`src/rtl/servo_pkg.sv`:
```
// Shared servo PWM link constants, used by both the pulse generator and the capture side
// so the position encoding stays consistent.
package servo_pkg;

  localparam int unsigned SERVO_MIN_US     = 1000;
  localparam int unsigned SERVO_MAX_US     = 2000;
  localparam int unsigned SERVO_FRAME_US   = 20000;
  localparam int unsigned SERVO_TIMEOUT_US = 25000;
  localparam int unsigned CLKS_PER_US      = 100;
  localparam int unsigned POS_W            = 10;
  localparam int unsigned WIDTH_W          = 12;
  localparam int unsigned FRAME_W          = 15;

  typedef enum logic [1:0] {
    StWaitLow,
    StIdle,
    StHigh
  } cap_state_e;

endpackage

```
`src/rtl/us_tick_gen.sv`:
```
// Microsecond prescaler: one-cycle tick every CLKS_PER_US clocks, restartable with clr.
module us_tick_gen #(
  parameter int unsigned CLKS_PER_US = 100
) (
  input  logic clk,
  input  logic rst,
  input  logic clr,
  output logic tick
);

  localparam int unsigned CntW = (CLKS_PER_US > 1) ? $clog2(CLKS_PER_US) : 1;

  logic [CntW-1:0] cnt_q;

  assign tick = (cnt_q == CntW'(CLKS_PER_US - 1));

  always_ff @(posedge clk) begin
    if (rst || clr) begin
      cnt_q <= '0;
    end else if (tick) begin
      cnt_q <= '0;
    end else begin
      cnt_q <= cnt_q + 1'b1;
    end
  end

endmodule

```
`src/rtl/servo_pwm_capture.sv`:
```
// Servo PWM receiver: measures pulse high time in microseconds, converts it to a position
// word, and flags out-of-range pulses and loss of signal.
module servo_pwm_capture #(
  parameter int unsigned CLKS_PER_US = servo_pkg::CLKS_PER_US,
  parameter int unsigned MIN_US      = servo_pkg::SERVO_MIN_US,
  parameter int unsigned MAX_US      = servo_pkg::SERVO_MAX_US,
  parameter int unsigned TIMEOUT_US  = servo_pkg::SERVO_TIMEOUT_US
) (
  input  logic                       clk,
  input  logic                       rst,
  input  logic                       pwm_in,
  output logic [servo_pkg::POS_W-1:0] pos,
  output logic                       pos_valid,
  output logic                       err_range,
  output logic                       signal_lost
);

  import servo_pkg::*;

  localparam int unsigned WidthMax = (1 << WIDTH_W) - 1;

  logic               sync1_q, sync2_q, hist_q;
  logic               rise_q, fall_q;
  logic               tick, timeout_hit, in_range;
  logic [WIDTH_W-1:0] width_q, width_next;
  logic [FRAME_W-1:0] frame_q;
  cap_state_e         state_q;
  logic [POS_W-1:0]   pos_q;
  logic               pos_valid_q, err_range_q, signal_lost_q;

  // Synchronizer and history are deliberately not reset: a pulse in flight across reset
  // must not look like a fresh rising edge once reset releases.
  always_ff @(posedge clk) begin
    sync1_q <= pwm_in;
    sync2_q <= sync1_q;
    hist_q  <= sync2_q;
  end

  // Edge strobes are registered so strobes land three edges after the input sample.
  always_ff @(posedge clk) begin
    if (rst) begin
      rise_q <= 1'b0;
      fall_q <= 1'b0;
    end else begin
      rise_q <= sync2_q & ~hist_q;
      fall_q <= ~sync2_q & hist_q;
    end
  end

  us_tick_gen #(
    .CLKS_PER_US(CLKS_PER_US)
  ) u_tick (
    .clk (clk),
    .rst (rst),
    .clr (rise_q),
    .tick(tick)
  );

  always_comb begin
    width_next = width_q;
    if (state_q == StHigh && tick && width_q != WIDTH_W'(WidthMax)) begin
      width_next = width_q + 1'b1;
    end
  end

  assign in_range    = (width_next >= WIDTH_W'(MIN_US)) && (width_next <= WIDTH_W'(MAX_US));
  assign timeout_hit = tick && !rise_q && (frame_q == FRAME_W'(TIMEOUT_US - 1));

  always_ff @(posedge clk) begin
    if (rst) begin
      width_q <= '0;
      frame_q <= '0;
    end else if (rise_q) begin
      width_q <= '0;
      frame_q <= '0;
    end else begin
      width_q <= width_next;
      if (tick && frame_q < FRAME_W'(TIMEOUT_US)) begin
        frame_q <= frame_q + 1'b1;
      end
    end
  end

  always_ff @(posedge clk) begin
    if (rst) begin
      state_q       <= StWaitLow;
      pos_q         <= '0;
      pos_valid_q   <= 1'b0;
      err_range_q   <= 1'b0;
      signal_lost_q <= 1'b1;
    end else begin
      pos_valid_q <= 1'b0;
      err_range_q <= 1'b0;
      if (timeout_hit) begin
        signal_lost_q <= 1'b1;
      end
      unique case (state_q)
        StWaitLow: begin
          if (!sync2_q) state_q <= StIdle;
        end
        StIdle: begin
          if (rise_q) state_q <= StHigh;
        end
        StHigh: begin
          if (fall_q) begin
            state_q <= StIdle;
            if (in_range) begin
              pos_q         <= POS_W'(width_next - WIDTH_W'(MIN_US));
              pos_valid_q   <= 1'b1;
              // Later assignment overrides a coincident timeout: the accepted pulse wins.
              signal_lost_q <= 1'b0;
            end else begin
              err_range_q <= 1'b1;
            end
          end else if (width_next == WIDTH_W'(WidthMax)) begin
            err_range_q <= 1'b1;
            state_q     <= StWaitLow;
          end
        end
        default: state_q <= StWaitLow;
      endcase
    end
  end

  assign pos         = pos_q;
  assign pos_valid   = pos_valid_q;
  assign err_range   = err_range_q;
  assign signal_lost = signal_lost_q;

endmodule

```
`config.mk`:
```
export PLATFORM = ihp-sg13g2
export DESIGN_NAME = servo_pwm_capture
export DESIGN_NICKNAME = d
export VERILOG_FILES = /design/src/rtl/servo_pkg.sv /design/src/rtl/us_tick_gen.sv /design/src/rtl/servo_pwm_capture.sv
export SDC_FILE = /design/constraint.sdc
export NUM_CORES = 1
export LEC_CHECK = 0
export BUFFER_PORTS_ARGS = -buffer_cell sg13g2_buf_2
export CAP_MARGIN = 20
export CORE_MARGIN = 18
export CORE_UTILIZATION = 45
export CTS_BUF_LIST = sg13g2_buf_8 sg13g2_buf_16
export CTS_CLUSTER_SIZE = 7
export DETAILED_ROUTE_END_ITERATION = 7
export PLACE_DENSITY = 0.75
export SETUP_SLACK_MARGIN = 0.05
export SYNTH_ARGS = -nofsm -noshare
export SYNTH_HDL_FRONTEND = slang
export SYNTH_SLANG_ARGS = --single-unit
```
`constraint.sdc`:
```
create_clock -name clk -period 4.8 [get_ports clk]
set_input_delay 0 -clock clk [delete_from_list [all_inputs] [get_ports clk]]
set_output_delay 0 -clock clk [all_outputs]
set_load 0.03 [all_outputs]
```
Word level (Yosys, flattened, before mapping)
Cells that the tools add are included.
{"block": "op_classes", "addsub": 4, "n_lt_le_gt_ge": 3, "eq_ne": 9, "mux": 14, "n_bitwise": 6, "n_reduce_logical": 15}
{"op": "$add 15x1->15 const B", "count": 1}
{"op": "$eq 15x15->1 const B", "count": 1}
{"op": "$lt 15x15->1 const B", "count": 1}
{"op": "$add 12x1->12 const B", "count": 1}
{"op": "$eq 12x12->1 const B", "count": 1}
{"op": "$ge 12x10->1 const B", "count": 1}
{"op": "$le 12x11->1 const B", "count": 1}
{"op": "$mux 12", "count": 1}
{"op": "$ne 12x12->1 const B", "count": 1}
{"op": "$sub 10x10->10 const B", "count": 1}
{"op": "$mux 1", "count": 8}
{"op": "$mux 2", "count": 4}
{"op": "$add 7x1->7 const B", "count": 1}
{"op": "$eq 7x7->1 const B", "count": 1}
{"op": "$logic_and 1x1->1", "count": 6}
{"op": "$pmux 2 s3", "count": 1}
{"op": "$reduce_and 3->1", "count": 2}
{"op": "$reduce_or 2->1", "count": 3}
{"op": "$ne 2x2->1 const B", "count": 2}
{"op": "$not 1->1", "count": 4}
{"op": "$ne 3x2->1 const B", "count": 1}
{"op": "$reduce_or 3->1", "count": 1}
{"op": "$and 1x1->1", "count": 2}
{"op": "$eq 2x1->1 const B", "count": 1}
{"op": "4 further kinds", "count": 4}
{"block": "word_totals", "ff_bits": 54, "input_bits": 3, "out_inout_bits": 13, "elab_cells": 64}

Depth between registers and ports, before layout
Gate-level depths: netlist of the first run.
{"block": "depth", "word_depth": 9, "depth_mapped": 10, "ltp_nobuf": 7}

By module
A second synthesis of the first run with hierarchy kept.
{"block": "hier_totals", "cells_unflattened": 299, "hier_area_um2": 5031.3}
{"module": "servo_pwm_capture", "n_inst": 1, "cells_each": 256, "area_each_um2": 4347.2}
{"module": "us_tick_gen", "n_inst": 1, "cells_each": 43, "area_each_um2": 684.0}

Worst setup path after synthesis of the first run
OpenSTA, ideal clock, no wires.
{"block": "synth_timing", "path_kind": "flip-flop to flip-flop", "from": "register u_tick.cnt_q[5]", "to": "register pos_q[5], in the netlist pos[5]", "t_arrival_ns": 1.510, "required_time_ns": 4.678, "path_slack_ns": 3.168, "path_stages_with_launch": 9, "cell_sequence": "dfrbpq_1 -> nand3b_1 -> nor3_2 -> nand4_1 -> mux2_1 -> a22oi_1 -> buf_4 -> nor2_2 -> mux2_1"}
{"block": "synth_via", "elab_chain_cells": 7, "word_cells_on_any_way": 9, "cone_classes": "1 x add/sub; 2 x order compare; 1 x eq/ne; 1 x mux; 4 x reduce/logical"}
{"element": "start, declared", "line_no": "us_tick_gen.sv:13", "rtl": "logic [CntW-1:0] cnt_q;"}
{"element": "start signal, assigned", "line_no": "us_tick_gen.sv:23", "rtl": "cnt_q <= cnt_q + 1'b1;"}
{"element": "$eq 7x7->1 (*)", "line_no": "us_tick_gen.sv:15", "rtl": "assign tick = (cnt_q == CntW'(CLKS_PER_US - 1));"}
{"element": "$logic_and 1x1->1 (*) (2 in a row)", "line_no": "servo_pwm_capture.sv:61", "rtl": "if (state_q == StHigh && tick && width_q != WIDTH_W'(WidthMax)) begin"}
{"element": "$mux 12 (*)", "line_no": "servo_pwm_capture.sv:61"}
{"element": "$ge 12x10->1 / $le 12x11->1 (equally long branches)", "line_no": "servo_pwm_capture.sv:66", "rtl": "assign in_range = (width_next >= WIDTH_W'(MIN_US)) && (width_next <= WIDTH_W'(MAX_US));"}
{"element": "$logic_and 1x1->1", "line_no": "servo_pwm_capture.sv:66"}
{"element": "$reduce_and 3->1 (no source line)"}
{"element": "end signal, assigned", "line_no": "servo_pwm_capture.sv:108", "rtl": "pos_q <= POS_W'(width_next - WIDTH_W'(MIN_US));"}
{"element": "end, declared", "line_no": "servo_pwm_capture.sv:28", "rtl": "logic [POS_W-1:0] pos_q;"}
Every way passes the cells marked *; elsewhere a longest branch is shown, timed or not.
A chain may end at the register's enable or synchronous reset.

Final worst setup path of the first run
{"block": "layout_timing", "from": "register u_tick.cnt_q[5]", "to": "register pos_q[8], in the netlist pos[8]"}
Same word-level chain as after synthesis.

==> results.json, run 1 <==
{
  "start_kind": "flop",
  "cp.required_ns": 4.84,
  "area_growth_pct": 14.1,
  "grt_pass1_wl_mm": 12.2,
  "drt_iter0_drc": 149,
  "layout-drive-gt1-share_pct": 8.82,
  "path_max_fanout": 8,
  "min_to": "pos[7]$_SDFFE_PP0P_",
  "syn_inst": 293,
  "p_switching_uw": 118,
  "vias": 2117,
  "relSlewSlack_pct": 86.7,
  "dp_hpwl_mm": 5.53,
  "avgRoutedWirePerCell_um": 19.1,
  "postRouteAntennaNets": 0,
  "max_cap_violations": 0,
  "cts_setup_buffers": 0,
  "reg2reg_to": "pos[8]$_SDFFE_PP0P_",
  "reg2reg_from": "u_tick.cnt_q[5]$_SDFF_PP0_",
  "power.leakage_nw": 336,
  "clk_latency_ns": 0.18,
  "dpl_cell_area_um2": 5540,
  "path_cells": "nand3b_1 -> nor3_2 -> buf_1 -> nand4_1 -> mux2_1 -> a22oi_1 -> buf_1 -> or4_2 -> o21ai_1",
  "ys_ff_latch": 54,
  "numCtsBuffers": 9,
  "period_share_pct": 38.7,
  "port-buffer-count": 15,
  "p_comb_share_pct": 2.1,
  "antenna_found_initial": 0,
  "clock_path_buffers": 2,
  "io_pins": 16,
  "pwr-share-clk_pct": 27.7,
  "tightestPinTransition_ns": 0.333,
  "coreArea_um2": 10800,
  "drtPass1Iterations": 4,
  "drv_fanout": 0,
  "avgViaCountPerCell": 5.66,
  "cpMaxStageDelayCell": "nand4_1",
  "timing.final.max_slew_violations": 0,
  "die-width_um": 142,
  "whs_path_depth": 4,
  "powerDensity_nw_per_um2": 151,
  "insertedDiodeCount": 0,
  "gr-total-overflow": 0,
  "tns_ns": 0,
  "timing.critical_path.buf_inv": 2,
  "taps": 0,
  "synth_flop_cell": "dfrbpq_1",
  "finalHoldViolations": 0,
  "dieArea_um2": 20200,
  "yosysUniqueCellTypes": 34,
  "yosysWarnings": 1,
  "hold_start": "rst",
  "start_util_pct": 47.0,
  "rsz0062_at_grt": "false",
  "r2r_slack_ns": 2.94,
  "cts_tree": "built",
  "grt_pass1_vias": 2116,
  "ctsResizeCount": 0,
  "final_nets": 377,
  "postLayoutCellArea_um2": 5780,
  "pwr-share-seq_pct": 70.3,
  "post-route-min-period_ns": 1.86,
  "rows": 27,
  "drc_errors": 0,
  "cp-end-kind": "flop",
  "routabilityCongestion": 0.443,
  "clock-root-buffer": "buf_8",
  "p_int_uw": 756,
  "hold_path.class": "primary input to flop",
  "fmax_mhz": 538,
  "routed_wl_mm": 7.14,
  "status": "finished clean",
  "yosysSeqAreaShare_pct": 52.2,
  "cp_top_family": "simple AND/OR/NAND/NOR gates",
  "path_clk_slew_ns": 0.03,
  "arrival_ns": 1.90,
  "htree_levels": 3,
  "die-height_um": 142,
  "setup_viol_count_final": 0,
  "track_usage_pct": 5.32,
  "timing.hold.ws_ns": 0.120,
  "peakVddDrop_mv": 2.02,
  "syn_area_um2": 5070,
  "path_class": "flop to flop",
  "synth_area_per_cell_um2": 17.3,
  "critPathMostFrequentCell": "buf_1",
  "reg2reg_depth": 9,
  "cpPeakStageDelay_ns": 0.25,
  "nFillCells": 590,
  "cts.sinks": 54,
  "final.setup_skew_ns": 0.00219,
  "grt_max_degree": 9,
  "final_cell_mix": "dfrbpq_1 (54), tiehi (54), nor2_1 (45)",
  "switching_share_pct": 13.5
}
==> through the flow <==
stage	setup slack (ns)	util (%)	power (mW)	instances
CTS	2.94	53.7	0.881	374
global placement	3.04	51.4	0.637	362
finish	2.94	53.7	0.874	374
floorplan	3.17	-	0.633	346
detailed placement	2.96	51.4	0.637	362
global route	2.80	53.7	0.904	374
==> logic make-up (layout without fill, tap and decap cells) <==
logic type                after synthesis  after routing  synth area share, %
AOI/OAI and AO/OA                      27             27                 5.15
other                                   1             54                0.143
xor gates and xnor gates               29             29                 8.30
buffers and inverters                  21             49                 3.69
and+or+nand+nor                       156            156                 28.7
DFF                                    54             54                 52.2
muxes                                   5              5                 1.79
==> layout make-up <==
cell class	instances	area [µm²]	area share (%)
repair buffers	27	232	4.02
clock inverters	2	10.9	0.188
flip-flops and latches	54	2650	45.7
clock buffers	9	212	3.67
tie cells	54	392	6.78
inverters	11	59.9	1.04
multi-input cells	217	2230	38.6
==> what timing repair did <==
item | CTS | global route
hold buffers | 1 | 0
hold endpoints to repair | 1 | 0
endpoints found under the setup margin | 0 | 0
==> worst min-delay path, delay by kind of cell <==
family	cells	cell delay (ns)
compound gates	1	0.05
simple gates	1	0.06
buf+inv	2	0.15
==> flip-flops by register name (all words and copies together) (netlist names), 2 cells and up <==
register      count
u_tick.cnt_q      7
frame_q          15
width_q          12
pos              10
state_q           2
==> worst max-delay path by stage <==
stage                     depth (start not counted)                       start                   to  slack [ns]
after detailed placement                          9  u_tick.cnt_q[5]$_SDFF_PP0_  pos[9]$_SDFFE_PP0P_        2.96
final                                             9  u_tick.cnt_q[5]$_SDFF_PP0_  pos[8]$_SDFFE_PP0P_        2.94
after global routing                              9  u_tick.cnt_q[5]$_SDFF_PP0_  pos[8]$_SDFFE_PP0P_        2.80
after global placement                            9  u_tick.cnt_q[5]$_SDFF_PP0_  pos[7]$_SDFFE_PP0P_        3.04
after CTS                                         9  u_tick.cnt_q[5]$_SDFF_PP0_  pos[8]$_SDFFE_PP0P_        2.94
after floorplan                                   8  u_tick.cnt_q[5]$_SDFF_PP0_  pos[5]$_SDFFE_PP0P_        3.17
==> routing by layer <==
layer   up-vias  wire length (µm)  global-route usage, %
Metal1     1151                 -                      -
Metal2      919              3760                   13.7
Metal3       47              3150                   8.10
Metal4        0               235                  0.116
Metal5        -                 0                      0
==> power by group through the flow <==
stage	combinational (mW)	clock, mW	sequential, mW
after floorplan	0.0137	0	0.619
after global placement	0.0170	0	0.620
after detailed placement	0.0170	0	0.620
after CTS	0.0176	0.249	0.614
after global routing	0.0208	0.269	0.614
final	0.0180	0.242	0.614
==> Yosys cell counts, drive strengths merged (2+ instances only) <==
| master | number | area, µm² |
|---|---|---|
| mux2 | 5 | 90.7 |
| a22oi | 2 | 21.7 |
| xor2 | 15 | 218 |
| a21o | 2 | 25.4 |
| nor2 | 46 | 337 |
| o21ai | 14 | 127 |
| or2 | 2 | 18.1 |
| or4 | 7 | 111 |
| nor4 | 4 | 54.4 |
| inv | 11 | 59.9 |
| nand2 | 18 | 131 |
| nor3 | 8 | 79.8 |
| a21oi | 8 | 72.6 |
| and4 | 5 | 72.6 |
| buf | 10 | 127 |
| and3 | 7 | 88.9 |
| nand4 | 7 | 76.2 |
| xnor2 | 14 | 203 |
| dfrbpq | 54 | 2650 |
| nand3 | 21 | 191 |
| nor2b | 9 | 81.6 |
| and2 | 12 | 109 |
| or3 | 3 | 39.9 |
| nand2b | 6 | 54.4 |
No activity file was read; power rests on OpenSTA's default activity.
==> run 2: changes to the inputs <==
--- a/config.mk
+++ b/config.mk
@@ -5,6 +5,7 @@
 export SDC_FILE = /design/constraint.sdc
 export NUM_CORES = 1
 export LEC_CHECK = 0
+export ABC_AREA = 1
 export BUFFER_PORTS_ARGS = -buffer_cell sg13g2_buf_2
 export CAP_MARGIN = 20
 export CORE_MARGIN = 18
@@ -12,7 +13,7 @@
 export CTS_BUF_LIST = sg13g2_buf_8 sg13g2_buf_16
 export CTS_CLUSTER_SIZE = 7
 export DETAILED_ROUTE_END_ITERATION = 7
-export PLACE_DENSITY = 0.75
+export PLACE_DENSITY = 0.74
 export SETUP_SLACK_MARGIN = 0.05
 export SYNTH_ARGS = -nofsm -noshare
 export SYNTH_HDL_FRONTEND = slang
==> constraint.sdc (replaced) <==
create_clock -name clk -period 1.8 [get_ports clk]
set_input_delay 0 -clock clk [delete_from_list [all_inputs] [get_ports clk]]
set_output_delay 0 -clock clk [all_outputs]
set_load 0.03 [all_outputs]
==> run 2 against run 1 <==
Against the previous run:
- the run now ends with setup timing unresolved
- global-route usage grew 0.77 points
- utilization grew 4.7 points
- die area grew 2.3%
- total power rose to 2.7 times the previous value
- clock power grew to 2.8 times the previous value
- synthesized cell count increased by 26%
- critical endpoint is now pos[1]$_SDFFE_PP0P_
- largest cell class unchanged
==> results.json, run 2 <==
{
  "drt_iter0_drc": 162,
  "clock-root-buffer": "buf_8",
  "largest_reg_flops": 15,
  "rows": 28,
  "fmax_mhz": 533,
  "layout-drive-gt1-share_pct": 16.9,
  "postRouteAntennaNets": 0,
  "die-width_um": 144,
  "clk_latency_ns": 0.17,
  "gr-total-overflow": 0,
  "synthTopCellsByCount": "nor2_1 (73), nand2_1 (71), dfrbpq_1 (54)",
  "arrival_ns": 1.92,
  "track_usage_pct": 6.09,
  "drc_errors": 0,
  "vias": 2605,
  "avgRoutedWirePerCell_um": 17.0,
  "fin_ws_ns": -0.0753,
  "grt_pass1_wl_mm": 14.3,
  "cts.sinks": 54,
  "numCtsBuffers": 9,
  "timing.final.max_slew_violations": 0,
  "hold_path.class": "flop to flop",
  "rsz0062_at_grt": "true",
  "cpMaxStageDelayCell": "dfrbpq_1",
  "power.leakage_nw": 319,
  "syn_area_um2": 5230,
  "routabilityCongestion": 0.492,
  "path_cells": "nor2_1 -> nand2_2 -> nor3_2 -> nand3_1 -> nor3_2 -> nand2_2 -> xnor2_1 -> nand2_2 -> nor2_2 -> nand2_2 -> nand2_2 -> nand2_2 -> nor2b_2 -> buf_8 -> nor2_1 -> nor2_1",
  "status": "complete, but fails checks",
  "fin_util_pct": 58.4,
  "start_kind": "flop",
  "cp-end-kind": "flop",
  "drv_fanout": 0,
  "layout_commonest_cell": "nor2_1",
  "path_clk_slew_ns": 0.03,
  "path_max_fanout": 5,
  "synth_flop_cell": "dfrbpq_1",
  "powerDensity_nw_per_um2": 356,
  "yosysMostFrequentCell": "nor2_1",
  "reg2reg_depth": 16,
  "synthTopCellsByArea": "dfrbpq_1 (51%), nor2_1 (10%), nand2_1 (9.9%)",
  "syn_inst": 369,
  "synth_top_cell_area_share_pct": 50.6,
  "relSlewSlack_pct": 91.2,
  "max_cap_violations": 0,
  "post-route-min-period_ns": 1.88,
  "final_nets": 512,
  "critPathMostFrequentCell": "nand2_2",
  "hold_start": "sync1_q$_DFF_P_",
  "path_class": "flop to flop",
  "yosysWarnings": 1,
  "dieArea_um2": 20700,
  "htree_levels": 3,
  "regMostFlops": "frame_q",
  "synth_area_per_cell_um2": 14.2,
  "drtPass1Iterations": 4,
  "grt_max_degree": 9,
  "period_share_pct": 104,
  "finalHoldViolations": 0,
  "peakVddDrop_mv": 2.97,
  "antenna_found_initial": 0,
  "crit_path_start": "u_tick.cnt_q[3]$_SDFF_PP0_",
  "setup_viol_count_final": 12,
  "yosysUniqueCellTypes": 24,
  "post-synth-top-area-cell": "dfrbpq_1",
  "final_cell_mix": "nor2_1 (68), nand2_1 (55), tiehi (54)",
  "final.setup_skew_ns": 0.00243,
  "tightestPinTransition_ns": 0.221,
  "taps": 0,
  "nFillCells": 642,
  "port-buffer-count": 15,
  "dp_hpwl_mm": 6.39,
  "grt_pass1_vias": 2611,
  "power_mw": 2.37,
  "cpPeakStageDelay_ns": 0.20,
  "whs_path_depth": 0,
  "start_util_pct": 45.9,
  "area_growth_pct": 27.1,
  "reg2reg_from": "u_tick.cnt_q[3]$_SDFF_PP0_",
  "avgViaCountPerCell": 5.07,
  "io_pins": 16,
  "die-height_um": 144,
  "coreArea_um2": 11400,
  "cts_tree": "built",
  "clock_path_buffers": 2,
  "yosysSeqAreaShare_pct": 50.6,
  "cp.required_ns": 1.84,
  "insertedDiodeCount": 0,
  "violations": "setup timing",
  "routed_wl_mm": 8.73,
  "ys_ff_latch": 54
}
-- run 2: cell types whose count changed after synthesis, moves of 6 or more --
cell     delta
and2_1      -9
inv_1      +31
nand2_1    +53
nand2_2     +6
nand4_1     +6
nor2_1     +28
nor3_1     +22
o21ai_1    -14
xnor2_1     -6
xor2_1     -13
-- run 2: critical path: cells and delay by family, from the launching register on --
family | cells | cell delay, ns
AND/OR/NAND/NOR | 14 | 1.23
XOR/XNOR | 1 | 0.20
flip-flops | 1 | 0.20
buffers and inverters | 1 | 0.10
-- run 2: layer usage --
metal   wire (µm)  track usage, %
Metal5         25               0
Metal4        413               0
Metal3       3760            9.79
Metal2       4530            15.2
-- run 2: metrics by stage --
step | setup TNS, ns | area [µm²] | std cells | hold WS (ns) | setup WS [ns]
floorplan | 0 | 5620 | 422 | 0.0322 | 0.0508
global route | -2.54 | 6640 | 514 | 0.206 | -0.236
finish | -0.478 | 6640 | 514 | 0.198 | -0.0753
global placement | -0.196 | 6050 | 475 | 0.0919 | -0.0335
CTS | 0 | 6440 | 502 | 0.200 | 0.0263
detailed placement | -1.07 | 6050 | 475 | 0.0915 | -0.152
-- run 2: area by class of cell --
type	instances	area [µm²]	area share (%)
Clock inverter	7	38.1	0.573
Clock buffer	9	212	3.19
Timing Repair Buffer	79	666	10.0
Inverter	45	256	3.85
Tie cell	54	392	5.90
Multi-Input combinational cell	266	2420	36.5
Sequential cell	54	2660	40.0
-- run 2: kinds of logic (layout without fill, tap and decap cells) --
family                    after synthesis  in the layout  synth area share (%)
other                                   1             54                 0.139
DFF                                    54             54                  50.6
and+or+nand+nor                       241            241                  38.5
xor gates and xnor gates               10             10                  2.78
AOI/OAI and AO/OA                      15             15                  2.74
buffers and inverters                  48            140                  5.21
-- run 2: worst paths after layout --
| path | slack, ns | end |
|---|---|---|
| max | -0.08 | pos[1]$_SDFFE_PP0P_ |
| min reg2reg | 0.20 | sync2_q$_DFF_P_ |
| min | 0.20 | sync2_q$_DFF_P_ |
| max reg2reg | -0.08 | pos[1]$_SDFFE_PP0P_ |
-- run 2: power by group --
part	internal, mW	switching [mW]
logic	0.0173	0.0419
registers	1.64	0.00570
clock network	0.380	0.287
total	2.03	0.335
-- run 2: timing repair --
| item | in CTS | in global routing |
|---|---|---|
| hold buffers | 2 | 0 |
| gates resized for setup | 12 | 29 |
| endpoints found under the setup margin | 14 | 19 |
| endpoints found under the hold margin | 2 | 0 |
| setup buffers | 10 | 12 |
| pin swaps | 15 | 19 |
==> run 3: changes to the inputs <==
--- a/config.mk
+++ b/config.mk
@@ -14,6 +14,7 @@
 export CTS_CLUSTER_SIZE = 7
 export DETAILED_ROUTE_END_ITERATION = 7
 export PLACE_DENSITY = 0.74
+export RECOVER_POWER = 50
 export SETUP_SLACK_MARGIN = 0.05
 export SYNTH_ARGS = -nofsm -noshare
 export SYNTH_HDL_FRONTEND = slang
==> run 3 against run 2 <==
Against the previous run:
- the flow still finishes with violations (setup timing)
- non-clock buffer count unchanged
- sequential share of layout area up 0.14 points
- global-route usage unchanged
- utilization down 0.21 points
- sequential power about the same
==> results.json, run 3 (synthesis results as in run 2) <==
{
  "port-buffer-count": 15,
  "power.leakage_nw": 320,
  "dpl_cell_area_um2": 6050,
  "tightestPinTransition_ns": 0.221,
  "vias": 2614,
  "powerDensity_nw_per_um2": 358,
  "dp_hpwl_mm": 6.39,
  "timing.final.max_slew_violations": 0,
  "setup_viol_count_final": 12,
  "hold_path.class": "flop to flop",
  "postRouteAntennaNets": 0,
  "clock_path_buffers": 2,
  "post-place-ws_ns": -0.152,
  "start_util_pct": 45.9,
  "drv_fanout": 0,
  "reg2reg_to": "pos[1]$_SDFFE_PP0P_",
  "die-width_um": 144,
  "rsz0062_at_grt": "true",
  "wl_metal3_mm": 3.80,
  "largest_reg_flops": 15,
  "final_cell_count_no_fill": 514,
  "drc_errors": 0,
  "reg2reg_depth": 16,
  "htree_levels": 3,
  "cp.required_ns": 1.84,
  "routabilityCongestion": 0.492,
  "final.setup_skew_ns": 0.00244,
  "hold_start": "sync1_q$_DFF_P_",
  "clock-root-buffer": "buf_8",
  "grt_pass1_wl_mm": 14.3,
  "grt_pass1_vias": 2611,
  "max_cap_violations": 0,
  "fin_ws_ns": -0.0761,
  "wl_metal4_um": 443,
  "arrival_ns": 1.92,
  "reg2reg_from": "u_tick.cnt_q[3]$_SDFF_PP0_",
  "period_share_pct": 104,
  "r2r_slack_ns": -0.08,
  "violations": "setup timing",
  "numCtsBuffers": 9,
  "path_clk_slew_ns": 0.03,
  "track_usage_pct": 6.09,
  "wl_metal2_mm": 4.48,
  "final_cell_mix": "nor2_1 (68), buf_1 (65), nand2_1 (55)",
  "routed_wl_mm": 8.72,
  "io_pins": 16,
  "drt_iter0_drc": 167,
  "avgRoutedWirePerCell_um": 17.0,
  "final_nets": 512,
  "layout_commonest_cell": "nor2_1",
  "dieArea_um2": 20700,
  "taps": 0,
  "place_inst": 475,
  "cp-end-kind": "flop",
  "grt_max_degree": 9,
  "regMostFlops": "frame_q",
  "coreArea_um2": 11400,
  "multiInputGateArea_um2": 2420,
  "area_growth_pct": 26.7,
  "fmax_mhz": 533,
  "path_max_fanout": 5,
  "nFillCells": 647,
  "avgViaCountPerCell": 5.09,
  "gr-total-overflow": 0,
  "postLayoutCellArea_um2": 6620,
  "seq_area_um2": 2660,
  "peakVddDrop_mv": 2.74,
  "finalHoldViolations": 0,
  "cts.sinks": 54,
  "whs_path_depth": 0,
  "path_class": "flop to flop",
  "min_to": "sync2_q$_DFF_P_",
  "die-height_um": 144,
  "layout-drive-gt1-share_pct": 14.4,
  "relSlewSlack_pct": 91.2,
  "start_kind": "flop",
  "clk_latency_ns": 0.17,
  "drtPass1Iterations": 4,
  "insertedDiodeCount": 0,
  "rows": 28,
  "cts_tree": "built",
  "post-route-min-period_ns": 1.88,
  "antenna_found_initial": 0,
  "status": "complete, but fails checks"
}
==> run 3: changes by cell type in the layout (fill, tap and decap cells not counted) <==
cell / delta
buf_1: +13
buf_2: -13
==> run 3: timing repair <==
| action | in CTS | in global routing |
|---|---|---|
| setup buffers | 10 | 12 |
| gates resized for setup | 12 | 29 |
| pin swaps | 15 | 19 |
| hold buffers | 2 | 0 |
| endpoints found under the setup margin | 14 | 19 |
| cloned | 0 | 0 |
| hold endpoints to repair | 2 | 0 |
==> run 3: report_power, final <==
group | switching, mW | internal [mW] | total, mW
clock | 0.288 | 0.380 | 0.668
combinational | 0.0419 | 0.0173 | 0.0592
sequential | 0.00570 | 1.64 | 1.64
total | 0.335 | 2.03 | 2.37
==> run 3: per-layer routing <==
metal,track usage [%],part of all wire (%),vias to the layer above
Metal2,15.2,51,1088
Metal1,-,-,1459
Metal5,0,0,-
Metal4,0,5.1,0
Metal3,9.79,44,67
==> run 3: worst max-delay path by stage <==
stage	from	end
floorplan	state_q[1]$_SDFFE_PP0P_	pos[3]$_SDFFE_PP0P_
global placement	state_q[1]$_SDFFE_PP0P_	pos[5]$_SDFFE_PP0P_
detailed placement	state_q[1]$_SDFFE_PP0P_	pos[1]$_SDFFE_PP0P_
CTS	state_q[1]$_SDFFE_PP0P_	pos[3]$_SDFFE_PP0P_
global route	u_tick.cnt_q[4]$_SDFF_PP0_	pos[3]$_SDFFE_PP0P_
finish	u_tick.cnt_q[3]$_SDFF_PP0_	pos[1]$_SDFFE_PP0P_
==> run 3: metrics by stage <==
stage / TNS [ns] / hold WS [ns] / util, % / total power, mW
after global placement: -0.196 / 0.0919 / 53.1 / 1.71
after global routing: -2.54 / 0.206 / 58.2 / 2.45
after detailed placement: -1.07 / 0.0915 / 53.1 / 1.71
after CTS: 0 / 0.200 / 56.6 / 2.39
final: -0.484 / 0.198 / 58.2 / 2.37
after floorplan: 0 / 0.0322 / - / 1.69
==> run 3: cell type report <==
type                            instances  area share [%]
Timing Repair Buffer                   79            9.70
Multi-Input combinational cell        266            36.6
Clock buffer                            9            3.21
Tie cell                               54            5.92
Sequential cell                        54            40.1
Clock inverter                          7           0.575
Inverter                               45            3.86
==> run 3: worst max-delay path: stages (launching register included) <==
cell and delay [ns]:
dfrbpq_1 0.20, nor2_1 0.09, nand2_2 0.07, nor3_2 0.09, nand3_1 0.13, nor3_2 0.19, nand2_2 0.10, xnor2_1 0.20
nand2_2 0.10, nor2_2 0.08, nand2_2 0.05, nand2_2 0.05, nand2_2 0.07, nor2b_2 0.10, buf_8 0.10, nor2_1 0.04
nor2_1 0.07
